## config.mk

```make
export PLATFORM = ihp-sg13g2
export DESIGN_NAME = imem_loader
export DESIGN_NICKNAME = d
export VERILOG_FILES = /design/src/rtl/imem_loader.sv
export SDC_FILE = /design/constraint.sdc
export NUM_CORES = 1
export LEC_CHECK = 0
export BUFFER_PORTS_ARGS = -buffer_cell sg13g2_buf_2
export CAP_MARGIN = 20
export CORE_MARGIN = 22
export CORE_UTILIZATION = 45
export CTS_BUF_LIST = sg13g2_buf_16
export CTS_CLUSTER_DIAMETER = 150
export DETAILED_ROUTE_END_ITERATION = 8
export HOLD_SLACK_MARGIN = 0.03
export PLACE_DENSITY = 0.74
export REMOVE_ABC_BUFFERS = 1
export SLEW_MARGIN = 15
export SYNTH_ARGS = -nofsm -noshare
export SYNTH_HDL_FRONTEND = slang
export SYNTH_SLANG_ARGS = --single-unit
```

## constraint.sdc

```tcl
create_clock -name clk -period 1.5 [get_ports clk]
set_input_delay 0.075 -clock clk [delete_from_list [all_inputs] [get_ports clk]]
set_output_delay 0.075 -clock clk [all_outputs]
set_load 0.02 [all_outputs]
```

## src/rtl/imem_loader.sv

```systemverilog
// Boot-time instruction-memory writer: assembles big-endian words from a byte
// stream and writes them from address 0, holding the CPU in reset until loaded.
module imem_loader #(
  parameter int ADDR_W = 10,
  parameter int WORD_W = 32
) (
  input  logic              clk,
  input  logic              rst,
  input  logic              start,
  input  logic              in_valid,
  input  logic [7:0]        in_data,
  output logic              in_ready,
  output logic              im_we,
  output logic [ADDR_W-1:0] im_addr,
  output logic [WORD_W-1:0] im_wdata,
  output logic              cpu_rst,
  output logic              done,
  output logic              err
);

  typedef enum logic [2:0] {
    S_HDR_HI,
    S_HDR_LO,
    S_DATA,
    S_WRITE,
    S_DONE,
    S_ERR
  } state_e;

  // Largest accepted word count is the full memory depth.
  localparam logic [16:0] CAP = 17'(1) << ADDR_W;

  state_e              state_q, state_d;
  logic [15:0]         n_q, n_d;
  logic [1:0]          byte_cnt_q, byte_cnt_d;
  logic [ADDR_W:0]     word_cnt_q, word_cnt_d;
  logic [WORD_W-9:0]   asm_q, asm_d;
  logic [ADDR_W-1:0]   im_addr_q, im_addr_d;
  logic [WORD_W-1:0]   im_wdata_q, im_wdata_d;
  logic                cpu_rst_q, done_q, err_q;

  logic                xfer;
  logic [15:0]         hdr_n;
  logic [16:0]         wc_next;

  assign in_ready = rst && ((state_q == S_HDR_HI) || (state_q == S_HDR_LO) ||
                            (state_q == S_DATA));
  assign xfer     = in_valid && in_ready;
  assign hdr_n    = {n_q[15:8], in_data};
  assign wc_next  = 17'(word_cnt_q) + 17'd1;

  always_comb begin
    state_d    = state_q;
    n_d        = n_q;
    byte_cnt_d = byte_cnt_q;
    word_cnt_d = word_cnt_q;
    asm_d      = asm_q;
    im_addr_d  = im_addr_q;
    im_wdata_d = im_wdata_q;
    case (state_q)
      S_HDR_HI: begin
        if (xfer) begin
          n_d[15:8] = in_data;
          state_d   = S_HDR_LO;
        end
      end
      S_HDR_LO: begin
        if (xfer) begin
          n_d[7:0] = in_data;
          if (hdr_n == 16'd0)
            state_d = S_DONE;
          else if ({1'b0, hdr_n} > CAP)
            state_d = S_ERR;
          else
            state_d = S_DATA;
        end
      end
      S_DATA: begin
        if (xfer) begin
          asm_d      = {asm_q[WORD_W-17:0], in_data};
          byte_cnt_d = byte_cnt_q + 2'd1;
          // Latch the write beat here so address/data are registered in WRITE.
          if (byte_cnt_q == 2'd3) begin
            state_d    = S_WRITE;
            im_addr_d  = word_cnt_q[ADDR_W-1:0];
            im_wdata_d = {asm_q, in_data};
          end
        end
      end
      S_WRITE: begin
        word_cnt_d = word_cnt_q + 1'b1;
        state_d    = (wc_next == {1'b0, n_q}) ? S_DONE : S_DATA;
      end
      S_DONE, S_ERR: begin
        if (start) begin
          state_d    = S_HDR_HI;
          n_d        = '0;
          byte_cnt_d = '0;
          word_cnt_d = '0;
        end
      end
      default: state_d = S_HDR_HI;
    endcase
  end

  always_ff @(posedge clk or negedge rst) begin
    if (!rst) begin
      state_q    <= S_HDR_HI;
      n_q        <= '0;
      byte_cnt_q <= '0;
      word_cnt_q <= '0;
      asm_q      <= '0;
      im_addr_q  <= '0;
      im_wdata_q <= '0;
      cpu_rst_q  <= 1'b1;
      done_q     <= 1'b0;
      err_q      <= 1'b0;
    end else begin
      state_q    <= state_d;
      n_q        <= n_d;
      byte_cnt_q <= byte_cnt_d;
      word_cnt_q <= word_cnt_d;
      asm_q      <= asm_d;
      im_addr_q  <= im_addr_d;
      im_wdata_q <= im_wdata_d;
      // Status flags follow the next state so they toggle only on DONE/ERR entry or exit.
      cpu_rst_q  <= (state_d != S_DONE);
      done_q     <= (state_d == S_DONE);
      err_q      <= (state_d == S_ERR);
    end
  end

  assign im_we    = (state_q == S_WRITE);
  assign im_addr  = im_addr_q;
  assign im_wdata = im_wdata_q;
  assign cpu_rst  = cpu_rst_q;
  assign done     = done_q;
  assign err      = err_q;

endmodule

```

* After elaboration in Yosys (flattened, before gate mapping) *
Index checks and enable logic that the tools add are counted.

operators by class
  $add $sub $neg = 3
  $mul = 0
  div/mod/pow operators = 0
  order comparisons = 1
  equal/unequal tests = 14
  shifts and indexed selects = 0
  multiplexer cells = 18
  bitwise logic cells = 0
  reduce and logical (&&, ||, !) cells = 17

operators by type and width
  cell                     count
  $pmux W8 S2              2
  $mux W3                  8
  $pmux W11 S2             1
  $eq A12 B16 Y1           1
  $gt A16 B11 Y1 const B   1
  $logic_not A16 Y1        1
  $mux W16                 1
  $pmux W3 S5              1
  $add A11 B1 Y12 const B  1
  $eq A3 B3 Y1 const B     4
  $reduce_and A3 Y1        4
  $add A11 B1 Y11 const B  1
  $mux W11                 1
  $mux W8                  1
  $ne A2 B2 Y1 const B     4
  $reduce_bool A2 Y1       4
  $eq A3 B2 Y1 const B     2
  $mux W2                  2
  $pmux W2 S2              1
  $reduce_and A2 Y1        2
  $eq A3 B1 Y1 const B     1
  $logic_not A3 Y1         1
  $ne A3 B3 Y1 const B     1
  $add A2 B1 Y2 const B    1
  4 further kinds          6

storage, ports and cells
  register bits after elaboration = 101
  bits in latches = 0
  bits in writable memories = 0
  ROM bits = 0
  bits of input ports = 12
  output and inout port bits = 47
  logic and storage cells = 64
  memories = 0

* Depth between registers and ports, before layout *
Gate-level depths: netlist (run 1).

  word-level depth = 8
  depth in mapped cells = 8
  gate-level depth less buffers = 6

* Worst setup path after synthesis (run 1) *
OpenSTA, ideal clock, no wires.

  path kind = register to register
  start point = register word_cnt_q[5]
  end point = register cpu_rst_q (netlist: cpu_rst)
  setup time = 127 ps
  arrival time = 1,087 ps
  required time = 1,373 ps
  path slack = 286 ps
  stages on the path, launching flop included = 7
  path buffers = 0
  period minus slack after synthesis = 1,214 ps
  cell sequence = dfrbpq_1 and4_2 and3_2 xnor2_1 and3_1 nand4_1 a21oi_1

on the way
  longest elaborated chain between the ends = 5

RTL lines
  what                    RTL line  source
  from (decl)             36        logic [ADDR_W:0] word_cnt_q, word_cnt_d;
  from (signal assigned)  122       word_cnt_q <= word_cnt_d;
  $add A11 B1 Y12         50        assign wc_next = 17'(word_cnt_q) + 17'd1;
  $eq A12 B16 Y1          92        state_d = (wc_next == {1'b0, n_q}) ? S_DONE : S_DATA;
  $mux W3                 92
  $pmux W3 S5             60        case (state_q)
  $ne A3 B3 Y1            127       cpu_rst_q <= (state_d != S_DONE);
  to (signal assigned)    127
  to (decl)               40        logic cpu_rst_q, done_q, err_q;

No other way between the ends.
A chain may end at the register's enable or synchronous reset.

* Worst setup path after layout (run 1) *
  start point = register word_cnt_q[4]
  end point = register done_q (netlist: done)

on the way
  longest elaborated chain between the ends = 5

RTL lines
  what                  RTL line  source
  $add A11 B1 Y12       50
  $eq A12 B16 Y1        92
  $mux W3               92
  $pmux W3 S5           60
  $eq A3 B3 Y1          128       done_q <= (state_d == S_DONE);
  to (signal assigned)  128
  to (decl)             40

No other way between the ends.

==> out/metrics.yaml, run 1 <==
grt_usage: 0.0604
drv_slew: 0
avgRoutedWirePerCell_um: 28.3
yosysMostFrequentCell: "dfrbpq_1"
layout.nets: 492
cp-start-kind: "register"
relSlewSlack: 0.879
vias: 3068
dpl.cell_count: 457
gp_congestion: 0.490
worst_slack_ns: 0.0930
diodes: 0
worstMarginPinSlew_ns: 0.304
swShare: 0.201
rows: 35
grt_first_pass_wirelength_um: 21600
yosysTopAreaCellShare: 0.602
synth_cells: 373
power_density_nw_per_um2: 847
ys.flop_type: "dfrbpq_1"
post_synth.cell_area_avg_um2: 22.0
coreArea_um2: 17800
intPower_mw: 6.61
status: "complete, but fails checks"
synth_area_leader_cell: "dfrbpq_1"
die_area_um2: 32100
die_w_um: 179
pin_count: 59
crit_type: "register to register"
stdcell_area_um2: 9760
synth_area_leaders: "dfrbpq_1 60%, mux2_1 17%, o21ai_1 2.4%, a21oi_1 2.2%, nand2_1 1.4%"
synth_seq_cells: 101
holdBufCountCts: 0
gr-usage-metal4: 0
worst_path_largest_cell_delay_ns: 0.26
vdd_drop_max_mv: 18.1
routed_via_density: 6.27
r2r_start: "word_cnt_q[4]$_DFFE_PN0P_"
endpoint_kind: "register"
floorplan.initialDensity: 0.461
fin_crit_ns: 1.41
synthToLayoutAreaGrowth_pct: 18.7
pwr-share-clk: 0.293
fin_cells: 489
cp_cell_sequence: "and4_2, nand4_1, buf_2, a21oi_1, a21o_1, nand4_1, a21oi_1"
setup_tns_ns: 0
grt_overflow: 0
yosys_warnings: 1
die_y_um: 179
top_usage_layer: "Metal2"
drtIter0Drc: 106
post-route-util: 0.547
p_leak_nw: 572
drive_gt1_frac: 0.176
grt_pass1_vias: 3264
power_frac_comb: 0.140
finalSetupViolCount: 0
synth_area_um2: 8220
dp_slack_ns: 0.0871
grt_max_degree: 17
detail-route-antenna-nets: 0
use_metal3: 0.0937
seq_area_frac_synth: 0.602
taps: 0
fill_cells: 930
antenna_found_initial: 0
crit_required_ns: 1.58
hpwl_um: 10500
wl_um: 13800
cts-root-buf: "buf_16"
p_switching_mw: 1.66
arrival_ns: 1.49
globalRoutemetal2Util: 0.155
cp-startpoint: "word_cnt_q[4]$_DFFE_PN0P_"
cts.clk_slew.worst_paths_ns: 0.03
max_freq_mhz: 711
violations: "fanout limit"
io_buffer_count: 58
place_area_um2: 8900
hold_viol_final: 0
crit_fanout: 7
htree_levels: 4
min_path_type: "input pin to async pin"
clock_path_buffers: 2
drc_errors: 0
cts_made_buffers: 17
seq_power_share: 0.566
drv_fanout: 1
cts_tree: "done"
synthTopCellsByCount: "101 x dfrbpq_1, 76 x mux2_1, 22 x o21ai_1"
clock_latency_ns: 0.23
crit_slowest_cell: "dfrbpq_1"
skew_ns: 0.0216
post-route-period-util: 0.938
ctsResizeCount: 0
yosysUniqueCellTypes: 34
drv_cap: 0
first_pass_iters: 4
cts_setup_buffers: 0
clkSinkCount: 101
==> flip-flops by register name, indices dropped and copies added, names as in the netlist <==
register,cells
word_cnt_q,11
im_addr,10
im_wdata,32
done,1
byte_cnt_q,2
cpu_rst,1
state_q,3
err,1
n_q,16
asm_q,24
==> stage by stage <==
step / total power, mW / hold slack [ns]
floorplan: 5.46 / 0.172
global placement: 5.82 / 0.284
detailed placement: 5.86 / 0.288
CTS: 8.31 / 0.0579
global route: 8.58 / 0.0317
finish: 8.27 / 0.0789
==> routing by layer <==
layer,share of wire,wire [um],vias up
Metal1,-,-,1620
Metal2,0.54,7510,1398
Metal3,0.44,6100,48
Metal4,0.015,211,2
Metal5,0.00022,3,-
==> area by class of cell <==
cell class	count	area, um^2	share of cell area
clock inverter	11	59.9	0.00613
timing repair buffer	104	885	0.0907
clock buffer	17	771	0.0790
inverter	18	98.0	0.0100
sequential	101	4950	0.507
multi-input combinational	238	3000	0.307
==> critical path: cells and delay by family (launching register included) <==
kind,cells,cell delay (ns)
buf+inv,1,0.12
compound gates,3,0.33
flops,1,0.26
simple gates,3,0.58
==> worst paths after layout <==
check / endpoint / slack [ns] / cells after the start
hold / removal: err$_DFF_PN0_ / 0.08 / 1
setup / recovery: done$_DFF_PN0_ / 0.09 / 7
max in group asynchronous: im_wdata[31]$_DFFE_PN0P_ / 0.46 / 6
min in group clk: im_wdata[7]$_DFFE_PN0P_ / 0.08 / 2
hold reg to reg: byte_cnt_q[1]$_DFFE_PN0P_ / 0.30 / 1
setup reg to reg: done$_DFF_PN0_ / 0.09 / 7
==> kinds of logic (layout without fill, tap and decap cells) <==
group	after synthesis	after routing	share of synthesized area
and+or+nand+nor	94	94	0.109
xor gates and xnor gates	13	13	0.0230
AOI/OAI and AO/OA	55	55	0.0651
DFF	101	101	0.602
muxes	76	76	0.168
buffers and inverters	34	150	0.0333
==> layout by cell type, fill, tap and decap left out, types with 2 or more instances in the layout <==
cell and instances:
and3_1 5, buf_1 40, mux2_1 76, a21o_1 3, nor2_1 15, or2_1 4, xnor2_1 7, inv_1 29
nor2b_1 6, and2_1 11, nand4_1 6, nand2_1 16, nand2b_1 6, o21ai_1 22, nor3_1 2, nand3b_1 5
a21oi_1 20, dfrbpq_1 101, nand3_1 5, xor2_1 6, a22oi_1 8, nor4_1 6, buf_2 63, buf_16 17
==> power groups by stage <==
stage / logic [mW] / clock network, mW / registers, mW
after floorplan: 0.814 / 0 / 4.64
after global placement: 1.12 / 0 / 4.70
after detailed placement: 1.15 / 0 / 4.71
after CTS: 1.17 / 2.46 / 4.69
after global routing: 1.29 / 2.56 / 4.74
final: 1.16 / 2.42 / 4.68
No activity file was read; power rests on OpenSTA's default activity.
==> run 2: changes to the inputs <==
Settings changed: PLACE_DENSITY 0.74 to not set, PLACE_DENSITY_LB_ADDON set to 0.12.
==> run 2 against run 1 <==
The run still ends with fanout limit unresolved. Highest routed layer is now Metal4. Clock power barely moved. Clock skew fell by 0.018 ns. Register-to-register slack improved by 0.06 ns. Global-route usage rose by 0.16 points. Setup slack improved by 0.061 ns. Routed wire length rose by 0.85%. Total power rose by 0.57%. Maximum frequency rose by 4.5%. Via count fell by 0.62%. Worst hold slack improved by 0.012 ns. Critical path depth fell by 1.
==> out/metrics.yaml, run 2 (same netlist as run 1, synthesis figures left out) <==
status: "complete, but fails checks"  # unchanged
violations: "fanout limit"  # unchanged
hpwl_um: 10500  # about the same
drc_errors: 0  # unchanged
post-route-period-util: 0.897  # was 0.938
p_switching_mw: 1.70  # was 1.66 mW
finalSetupViolCount: 0  # unchanged
wl_um: 13900  # was 13800 um
grt_pass1_vias: 3368  # was 3264
die_y_um: 179  # unchanged
cts.clk_slew.worst_paths_ns: 0.03  # about the same
largest_reg_flops: 32  # unchanged
cts_tree: "done"  # unchanged
post-route-util: 0.548  # was 0.547
power_density_nw_per_um2: 851  # was 847 nW/um^2
worst_path_largest_cell_delay_ns: 0.26  # about the same
grt_first_pass_wirelength_um: 22300  # was 21600 um
avgRoutedWirePerCell_um: 28.4  # was 28.3 um
vdd_drop_max_mv: 4.83  # was 18.1 mV
cts-root-buf: "buf_16"  # unchanged
grt_max_degree: 17  # unchanged
drtIter0Drc: 125  # was 106
grt_overflow: 0  # unchanged
drv_fanout: 1  # unchanged
setup_tns_ns: 0  # unchanged
grt_usage: 0.0620  # was 0.0604
antenna_found_initial: 0  # unchanged
crit_required_ns: 1.58  # about the same
r2r_start: "word_cnt_q[5]$_DFFE_PN0P_"  # was word_cnt_q[4]$_DFFE_PN0P_
detail-route-antenna-nets: 0  # unchanged
reg2reg_depth: 6  # was 7
io_buffer_count: 58  # unchanged
coreArea_um2: 17800  # unchanged
hold_viol_final: 0  # unchanged
power_frac_comb: 0.142  # was 0.140
layout.nets: 494  # was 492
synthToLayoutAreaGrowth_pct: 19.0  # was 18.7%
taps: 0  # unchanged
seq_power_share: 0.563  # was 0.566
ctsResizeCount: 0  # unchanged
clock_path_buffers: 2  # unchanged
max_freq_mhz: 743  # was 711 MHz
hold_start: "in_data[3]"
min_path_type: "input pin to register"  # was input pin to async pin
p_leak_nw: 575  # was 572 nW
rsz0062_at_grt: "no"
relSlewSlack: 0.821  # was 0.879
clock_latency_ns: 0.21  # was 0.23 ns
worstMarginPinSlew_ns: 0.448  # was 0.304 ns
crit_fanout: 8  # was 7
crit_type: "register to register"  # unchanged
clkSinkCount: 101  # unchanged
floorplan.initialDensity: 0.461  # unchanged
routed_via_density: 6.21  # was 6.27
gp_congestion: 0.482  # was 0.490
rows: 35  # unchanged
fin_crit_ns: 1.35  # was 1.41 ns
skew_ns: 0.00405  # was 0.0216 ns
drv_slew: 0  # unchanged
die_w_um: 179  # unchanged
endpoint_kind: "register"  # unchanged
final_cell_mix: "101 x dfrbpq_1, 76 x mux2_1, 61 x buf_2"  # was 101 x dfrbpq_1, 76 x mux2_1, 63 x buf_2
cp_cell_sequence: "and4_2, and3_2, xnor2_1, and3_1, nand4_1, a21oi_1"  # was and4_2, nand4_1, buf_2, a21oi_1, a21o_1, nand4_1, a21oi_1
arrival_ns: 1.43  # was 1.49 ns
vias: 3049  # was 3068
min_path_cells: 3
swShare: 0.205  # was 0.201
pin_count: 59  # unchanged
drv_cap: 0  # unchanged
cts_made_buffers: 17  # unchanged
pwr-share-clk: 0.295  # was 0.293
diodes: 0  # unchanged
final_common_cell: "dfrbpq_1"  # unchanged
first_pass_iters: 4  # unchanged
drive_gt1_frac: 0.173  # was 0.176
cp-start-kind: "register"  # unchanged
die_area_um2: 32100  # unchanged
intPower_mw: 6.61  # about the same
htree_levels: 4  # unchanged
fill_cells: 926  # was 930
cp-startpoint: "word_cnt_q[5]$_DFFE_PN0P_"  # was word_cnt_q[4]$_DFFE_PN0P_
crit_slowest_cell: "and4_2"  # was dfrbpq_1
[run 2: layout make-up]
cell class | count | area, um^2 | area share
multi-input cells | 238 | 3000 | 0.307
inverters | 18 | 98.0 | 0.0100
repair buffers | 106 | 904 | 0.0924
clock inverters | 11 | 59.9 | 0.00612
clock buffers | 17 | 771 | 0.0789
flip-flops and latches | 101 | 4950 | 0.506
[run 2: power groups by stage]
stage / logic (mW) / registers (mW) / clock network [mW]
after floorplan: 0.814 / 4.64 / 0
after global placement: 1.17 / 4.71 / 0
after detailed placement: 1.18 / 4.72 / 0
after CTS: 1.19 / 4.69 / 2.50
after global routing: 1.32 / 4.74 / 2.59
final: 1.18 / 4.68 / 2.45
[run 2: path summary, 6_finish.rpt]
check                           slack, ns                         end
worst max-delay path                 0.15              done$_DFF_PN0_
worst min-delay path                 0.09         n_q[11]$_DFFE_PN0P_
worst max register to register       0.15              done$_DFF_PN0_
worst min register to register       0.30   byte_cnt_q[1]$_DFFE_PN0P_
max in group asynchronous            0.45        asm_q[6]$_DFFE_PN0P_
min in group asynchronous            0.24  word_cnt_q[10]$_DFFE_PN0P_
[run 2: through the flow]
step	total power, mW	worst slack, ns	hold WS (ns)	std cells	instance area [um^2]
floorplan	5.46	-1.02	0.172	357	8040
global placement	5.88	0.176	0.289	463	8950
detailed placement	5.89	0.131	0.295	463	8950
CTS	8.37	0.119	0.0698	491	9780
global route	8.64	0.00905	0.0778	491	9780
finish	8.32	0.154	0.0912	491	9780
[run 2: metal layers]
layer / GRT usage / up-vias / wire, um
Metal1: - / 1622 / -
Metal2: 0.149 / 1398 / 7190
Metal3: 0.104 / 29 / 6650
Metal4: 0 / 0 / 115
Metal5: 0 / - / 0
[run 2: what timing repair did]
item                                   CTS  global route
setup buffers                            0             0
hold buffers                             0             0
setup endpoints to repair                0             1
endpoints found under the hold margin    0             0
[run 2: worst max-delay path, delay by kind of cell (launching register included)]
family / cells / cell delay [ns]
flip-flops: 1 / 0.25
AO/OA/AOI/OAI: 1 / 0.11
AND/OR/NAND/NOR: 4 / 0.75
XOR/XNOR: 1 / 0.11
==> run 3: changes to the inputs <==
Settings changed: ABC_AREA set to 1, ABC_CLOCK_PERIOD_IN_PS set to 1500.
==> run 3 against run 2 <==
The run ends with fanout limit, setup timing unresolved. Total power up 5.0%. Setup slack worse by 0.18 ns. Core utilization grew 0.93 points. Non-clock buffer count grew 16. Clock power about the same. Routed wire length up 0.42%. Clock skew increased by 0.0063 ns. Flip-flop and latch count unchanged. Critical path type unchanged. Critical endpoint is now cpu_rst$_DFF_PN1_. Largest cell class unchanged. Largest power group unchanged. Highest routed layer unchanged.
==> out/metrics.yaml, run 3 <==
synth_cells: 465  # was 373
fill_cells: 986  # was 926
clock_latency_ns: 0.22  # was 0.21 ns
die_w_um: 177  # was 179 um
cts_tree: "done"  # unchanged
crit_fanout: 4  # was 8
relSlewSlack: 0.878  # was 0.821
dpl.cell_count: 558  # was 463
finalSetupViolCount: 4  # was 0
status: "complete, but fails checks"  # unchanged
drv_cap: 0  # unchanged
cp-start-kind: "register"  # unchanged
fin_cells: 597  # was 491
floorplan.initialDensity: 0.455  # was 0.461
min_path_type: "input pin to register"  # unchanged
rows: 35  # unchanged
grt_usage: 0.0623  # was 0.0620
synth_area_um2: 8000  # was 8220 um^2
first_pass_iters: 4  # unchanged
yosysTopAreaCellShare: 0.619  # was 0.602
drive_gt1_frac: 0.188  # was 0.173
final_cell_mix: "98 x dfrbpq_1, 81 x nand2_1, 67 x buf_2"  # was 101 x dfrbpq_1, 76 x mux2_1, 61 x buf_2
grt_pass1_vias: 3668  # was 3368
violations: "fanout limit, setup timing"  # was fanout limit
synthTopCellsByCount: "101 x dfrbpq_1, 88 x nand2_1, 59 x nor2_1"  # was 101 x dfrbpq_1, 76 x mux2_1, 22 x o21ai_1
grt_max_degree: 17  # unchanged
synthToLayoutAreaGrowth_pct: 22.6  # was 19.0%
post_synth.cell_area_avg_um2: 17.2  # was 22.0 um^2
vdd_drop_max_mv: 12.1  # was 4.83 mV
drc_errors: 0  # unchanged
crit_required_ns: 1.59  # was 1.58 ns
place_area_um2: 8790  # was 8950 um^2
htree_levels: 4  # unchanged
grt_first_pass_wirelength_um: 22500  # was 22300 um
taps: 0  # unchanged
drv_slew: 0  # unchanged
multi_input_area_um2: 2670  # was 3000 um^2
crit_slowest_cell: "dfrbpq_2"  # was and4_2
cts.clk_slew.worst_paths_ns: 0.03  # about the same
endpoint_kind: "register"  # unchanged
hpwl_um: 10800  # was 10500 um
holdBufCountCts: 0  # unchanged
cts_made_buffers: 17  # unchanged
io_buffer_count: 58  # unchanged
vias: 3413  # was 3049
drtIter0Drc: 172  # was 125
stdcell_area_um2: 9800  # was 9780 um^2
p_leak_nw: 541  # was 575 nW
routed_via_density: 5.72  # was 6.21
pin_count: 59  # unchanged
die_y_um: 177  # was 179 um
die_area_um2: 31400  # was 32100 um^2
avgRoutedWirePerCell_um: 23.5  # was 28.4 um
diodes: 0  # unchanged
gp_congestion: 0.487  # was 0.482
post-route-period-util: 1.02  # was 0.897
clock_path_buffers: 2  # unchanged
power_frac_comb: 0.175  # was 0.142
crit_top_cell: "nand3_1"
arrival_ns: 1.61  # was 1.43 ns
intPower_mw: 6.78  # was 6.61 mW
pwr-share-clk: 0.281  # was 0.295
synth_area_leader_cell: "dfrbpq_1"  # unchanged
yosysMostFrequentCell: "dfrbpq_1"  # unchanged
antenna_found_initial: 0  # unchanged
total_power_mw: 8.74  # was 8.32 mW
ys.flop_type: "dfrbpq_1"  # unchanged
cp_cell_sequence: "nand2_2, nor3_2, nand3_1, nor2b_2, nand3_1, buf_4, nor2_1, nand2_1, nand2_1, nand2_2, nor2_2, nand3_1, buf_4, a21oi_2"  # was and4_2, and3_2, xnor2_1, and3_1, nand4_1, a21oi_1
yosys_warnings: 1  # unchanged
p_switching_mw: 1.95  # was 1.70 mW
yosysUniqueCellTypes: 23  # was 34
layout.nets: 600  # was 494
final_common_cell: "dfrbpq_1"  # unchanged
largest_reg_flops: 32  # unchanged
worst_slack_ns: -0.0235  # was 0.154 ns
grt_overflow: 0  # unchanged
seq_power_share: 0.544  # was 0.563
max_freq_mhz: 656  # was 743 MHz
crit_type: "register to register"  # unchanged
clkSinkCount: 101  # unchanged
cts-root-buf: "buf_16"  # unchanged
regArea_um2: 4950  # about the same
rsz0062_at_grt: "yes"  # was no
fin_crit_ns: 1.52  # was 1.35 ns
synth_seq_cells: 101  # unchanged
synth_area_leaders: "dfrbpq_1 62%, nand2_1 8.0%, nor2_1 5.4%, a21oi_1 5.2%, o21ai_1 5.0%"  # was dfrbpq_1 60%, mux2_1 17%, o21ai_1 2.4%, a21oi_1 2.2%, nand2_1 1.4%
worst_path_largest_cell_delay_ns: 0.20  # was 0.26 ns
drv_fanout: 1  # unchanged
wl_um: 14000  # was 13900 um
worstMarginPinSlew_ns: 0.306  # was 0.448 ns
power_density_nw_per_um2: 891  # was 851 nW/um^2
swShare: 0.223  # was 0.205
seq_area_frac_synth: 0.619  # was 0.602
hold_viol_final: 0  # unchanged
skew_ns: 0.0103  # was 0.00405 ns
detail-route-antenna-nets: 0  # unchanged
coreArea_um2: 17600  # was 17800 um^2
run 3: changes by cell type after synthesis, moves of 6 or more:
cell	change
o21ai_1	+22
xor2_1	-6
mux2_1	-60
a22oi_1	-8
a21oi_1	+26
inv_1	+34
nand2_1	+72
and2_1	-10
buf_1	+9
nand3_1	+7
nor2_1	+44
run 3: power groups by stage:
stage | combinational [mW] | clock, mW | sequential, mW
6_report | 1.52 | 2.46 | 4.76
5_1_grt | 1.73 | 2.57 | 4.80
4_1_cts | 1.48 | 2.49 | 4.75
3_5_place_dp | 1.47 | 0 | 4.78
3_3_place_gp | 1.45 | 0 | 4.78
2_1_floorplan | 0.969 | 0 | 4.77
run 3: worst paths after layout:
| check | endpoint | slack [ns] | startpoint | depth (start not counted) |
|---|---|---|---|---|
| setup / recovery | cpu_rst$_DFF_PN1_ | -0.02 | word_cnt_q[0]$_DFFE_PN0P_ | 14 |
| hold / removal | im_wdata[4]$_DFFE_PN0P_ | 0.08 | in_data[4] | 3 |
| setup reg to reg | cpu_rst$_DFF_PN1_ | -0.02 | word_cnt_q[0]$_DFFE_PN0P_ | 14 |
| hold reg to reg | asm_q[11]$_DFFE_PN0P_ | 0.29 | asm_q[11]$_DFFE_PN0P_ | 2 |
| max in group asynchronous | im_wdata[18]$_DFFE_PN0P_ | 0.48 | rst | 5 |
| min in group asynchronous | im_addr[9]$_DFFE_PN0P_ | 0.21 | rst | 2 |
run 3: stage by stage:
| stage | utilization | TNS (ns) | setup WS (ns) | hold WS, ns |
|---|---|---|---|---|
| 4_1_cts | 0.549 | 0 | 0.00672 | 0.0737 |
| 6_report | 0.557 | -0.0713 | -0.0235 | 0.0833 |
| 3_3_place_gp | 0.500 | 0 | 0.0266 | 0.269 |
| 2_1_floorplan | - | -95.91 | -2.14 | 0.172 |
| 5_1_grt | 0.557 | -0.754 | -0.183 | 0.0775 |
| 3_5_place_dp | 0.500 | -0.134 | -0.0553 | 0.283 |
run 3: kinds of logic after synthesis:
group	Yosys count	share of synthesized area
compound gates	90	0.102
xor+xnor	6	0.0109
buf+inv	70	0.0542
flops	101	0.619
mux	16	0.0363
simple gates	182	0.178
run 3: timing repair:
action / 4_1_cts / 5_1_grt
pin swaps: 2 / 9
setup buffers: 4 / 7
endpoints found under the setup margin: 4 / 22
gates resized for setup: 1 / 20
run 3: layout make-up:
class	count	share of cell area
Inverter	52	0.0291
Clock buffer	17	0.0787
Multi-Input combinational cell	294	0.272
Timing Repair Buffer	122	0.108
Clock inverter	11	0.00611
Sequential cell	101	0.505
run 3: worst max-delay path: cells and delay by family, from the launching register on:
| family | cells | cell delay, ns |
|---|---|---|
| compound gates | 1 | 0.05 |
| flops | 1 | 0.20 |
| simple gates | 11 | 0.92 |
| buf+inv | 2 | 0.22 |
run 3: per-layer routing:
layer	track usage	vias up	wire length, um
Metal1	-	1834	-
Metal2	0.146	1554	7290
Metal3	0.107	25	6610
Metal4	0	0	109
Metal5	0	-	0
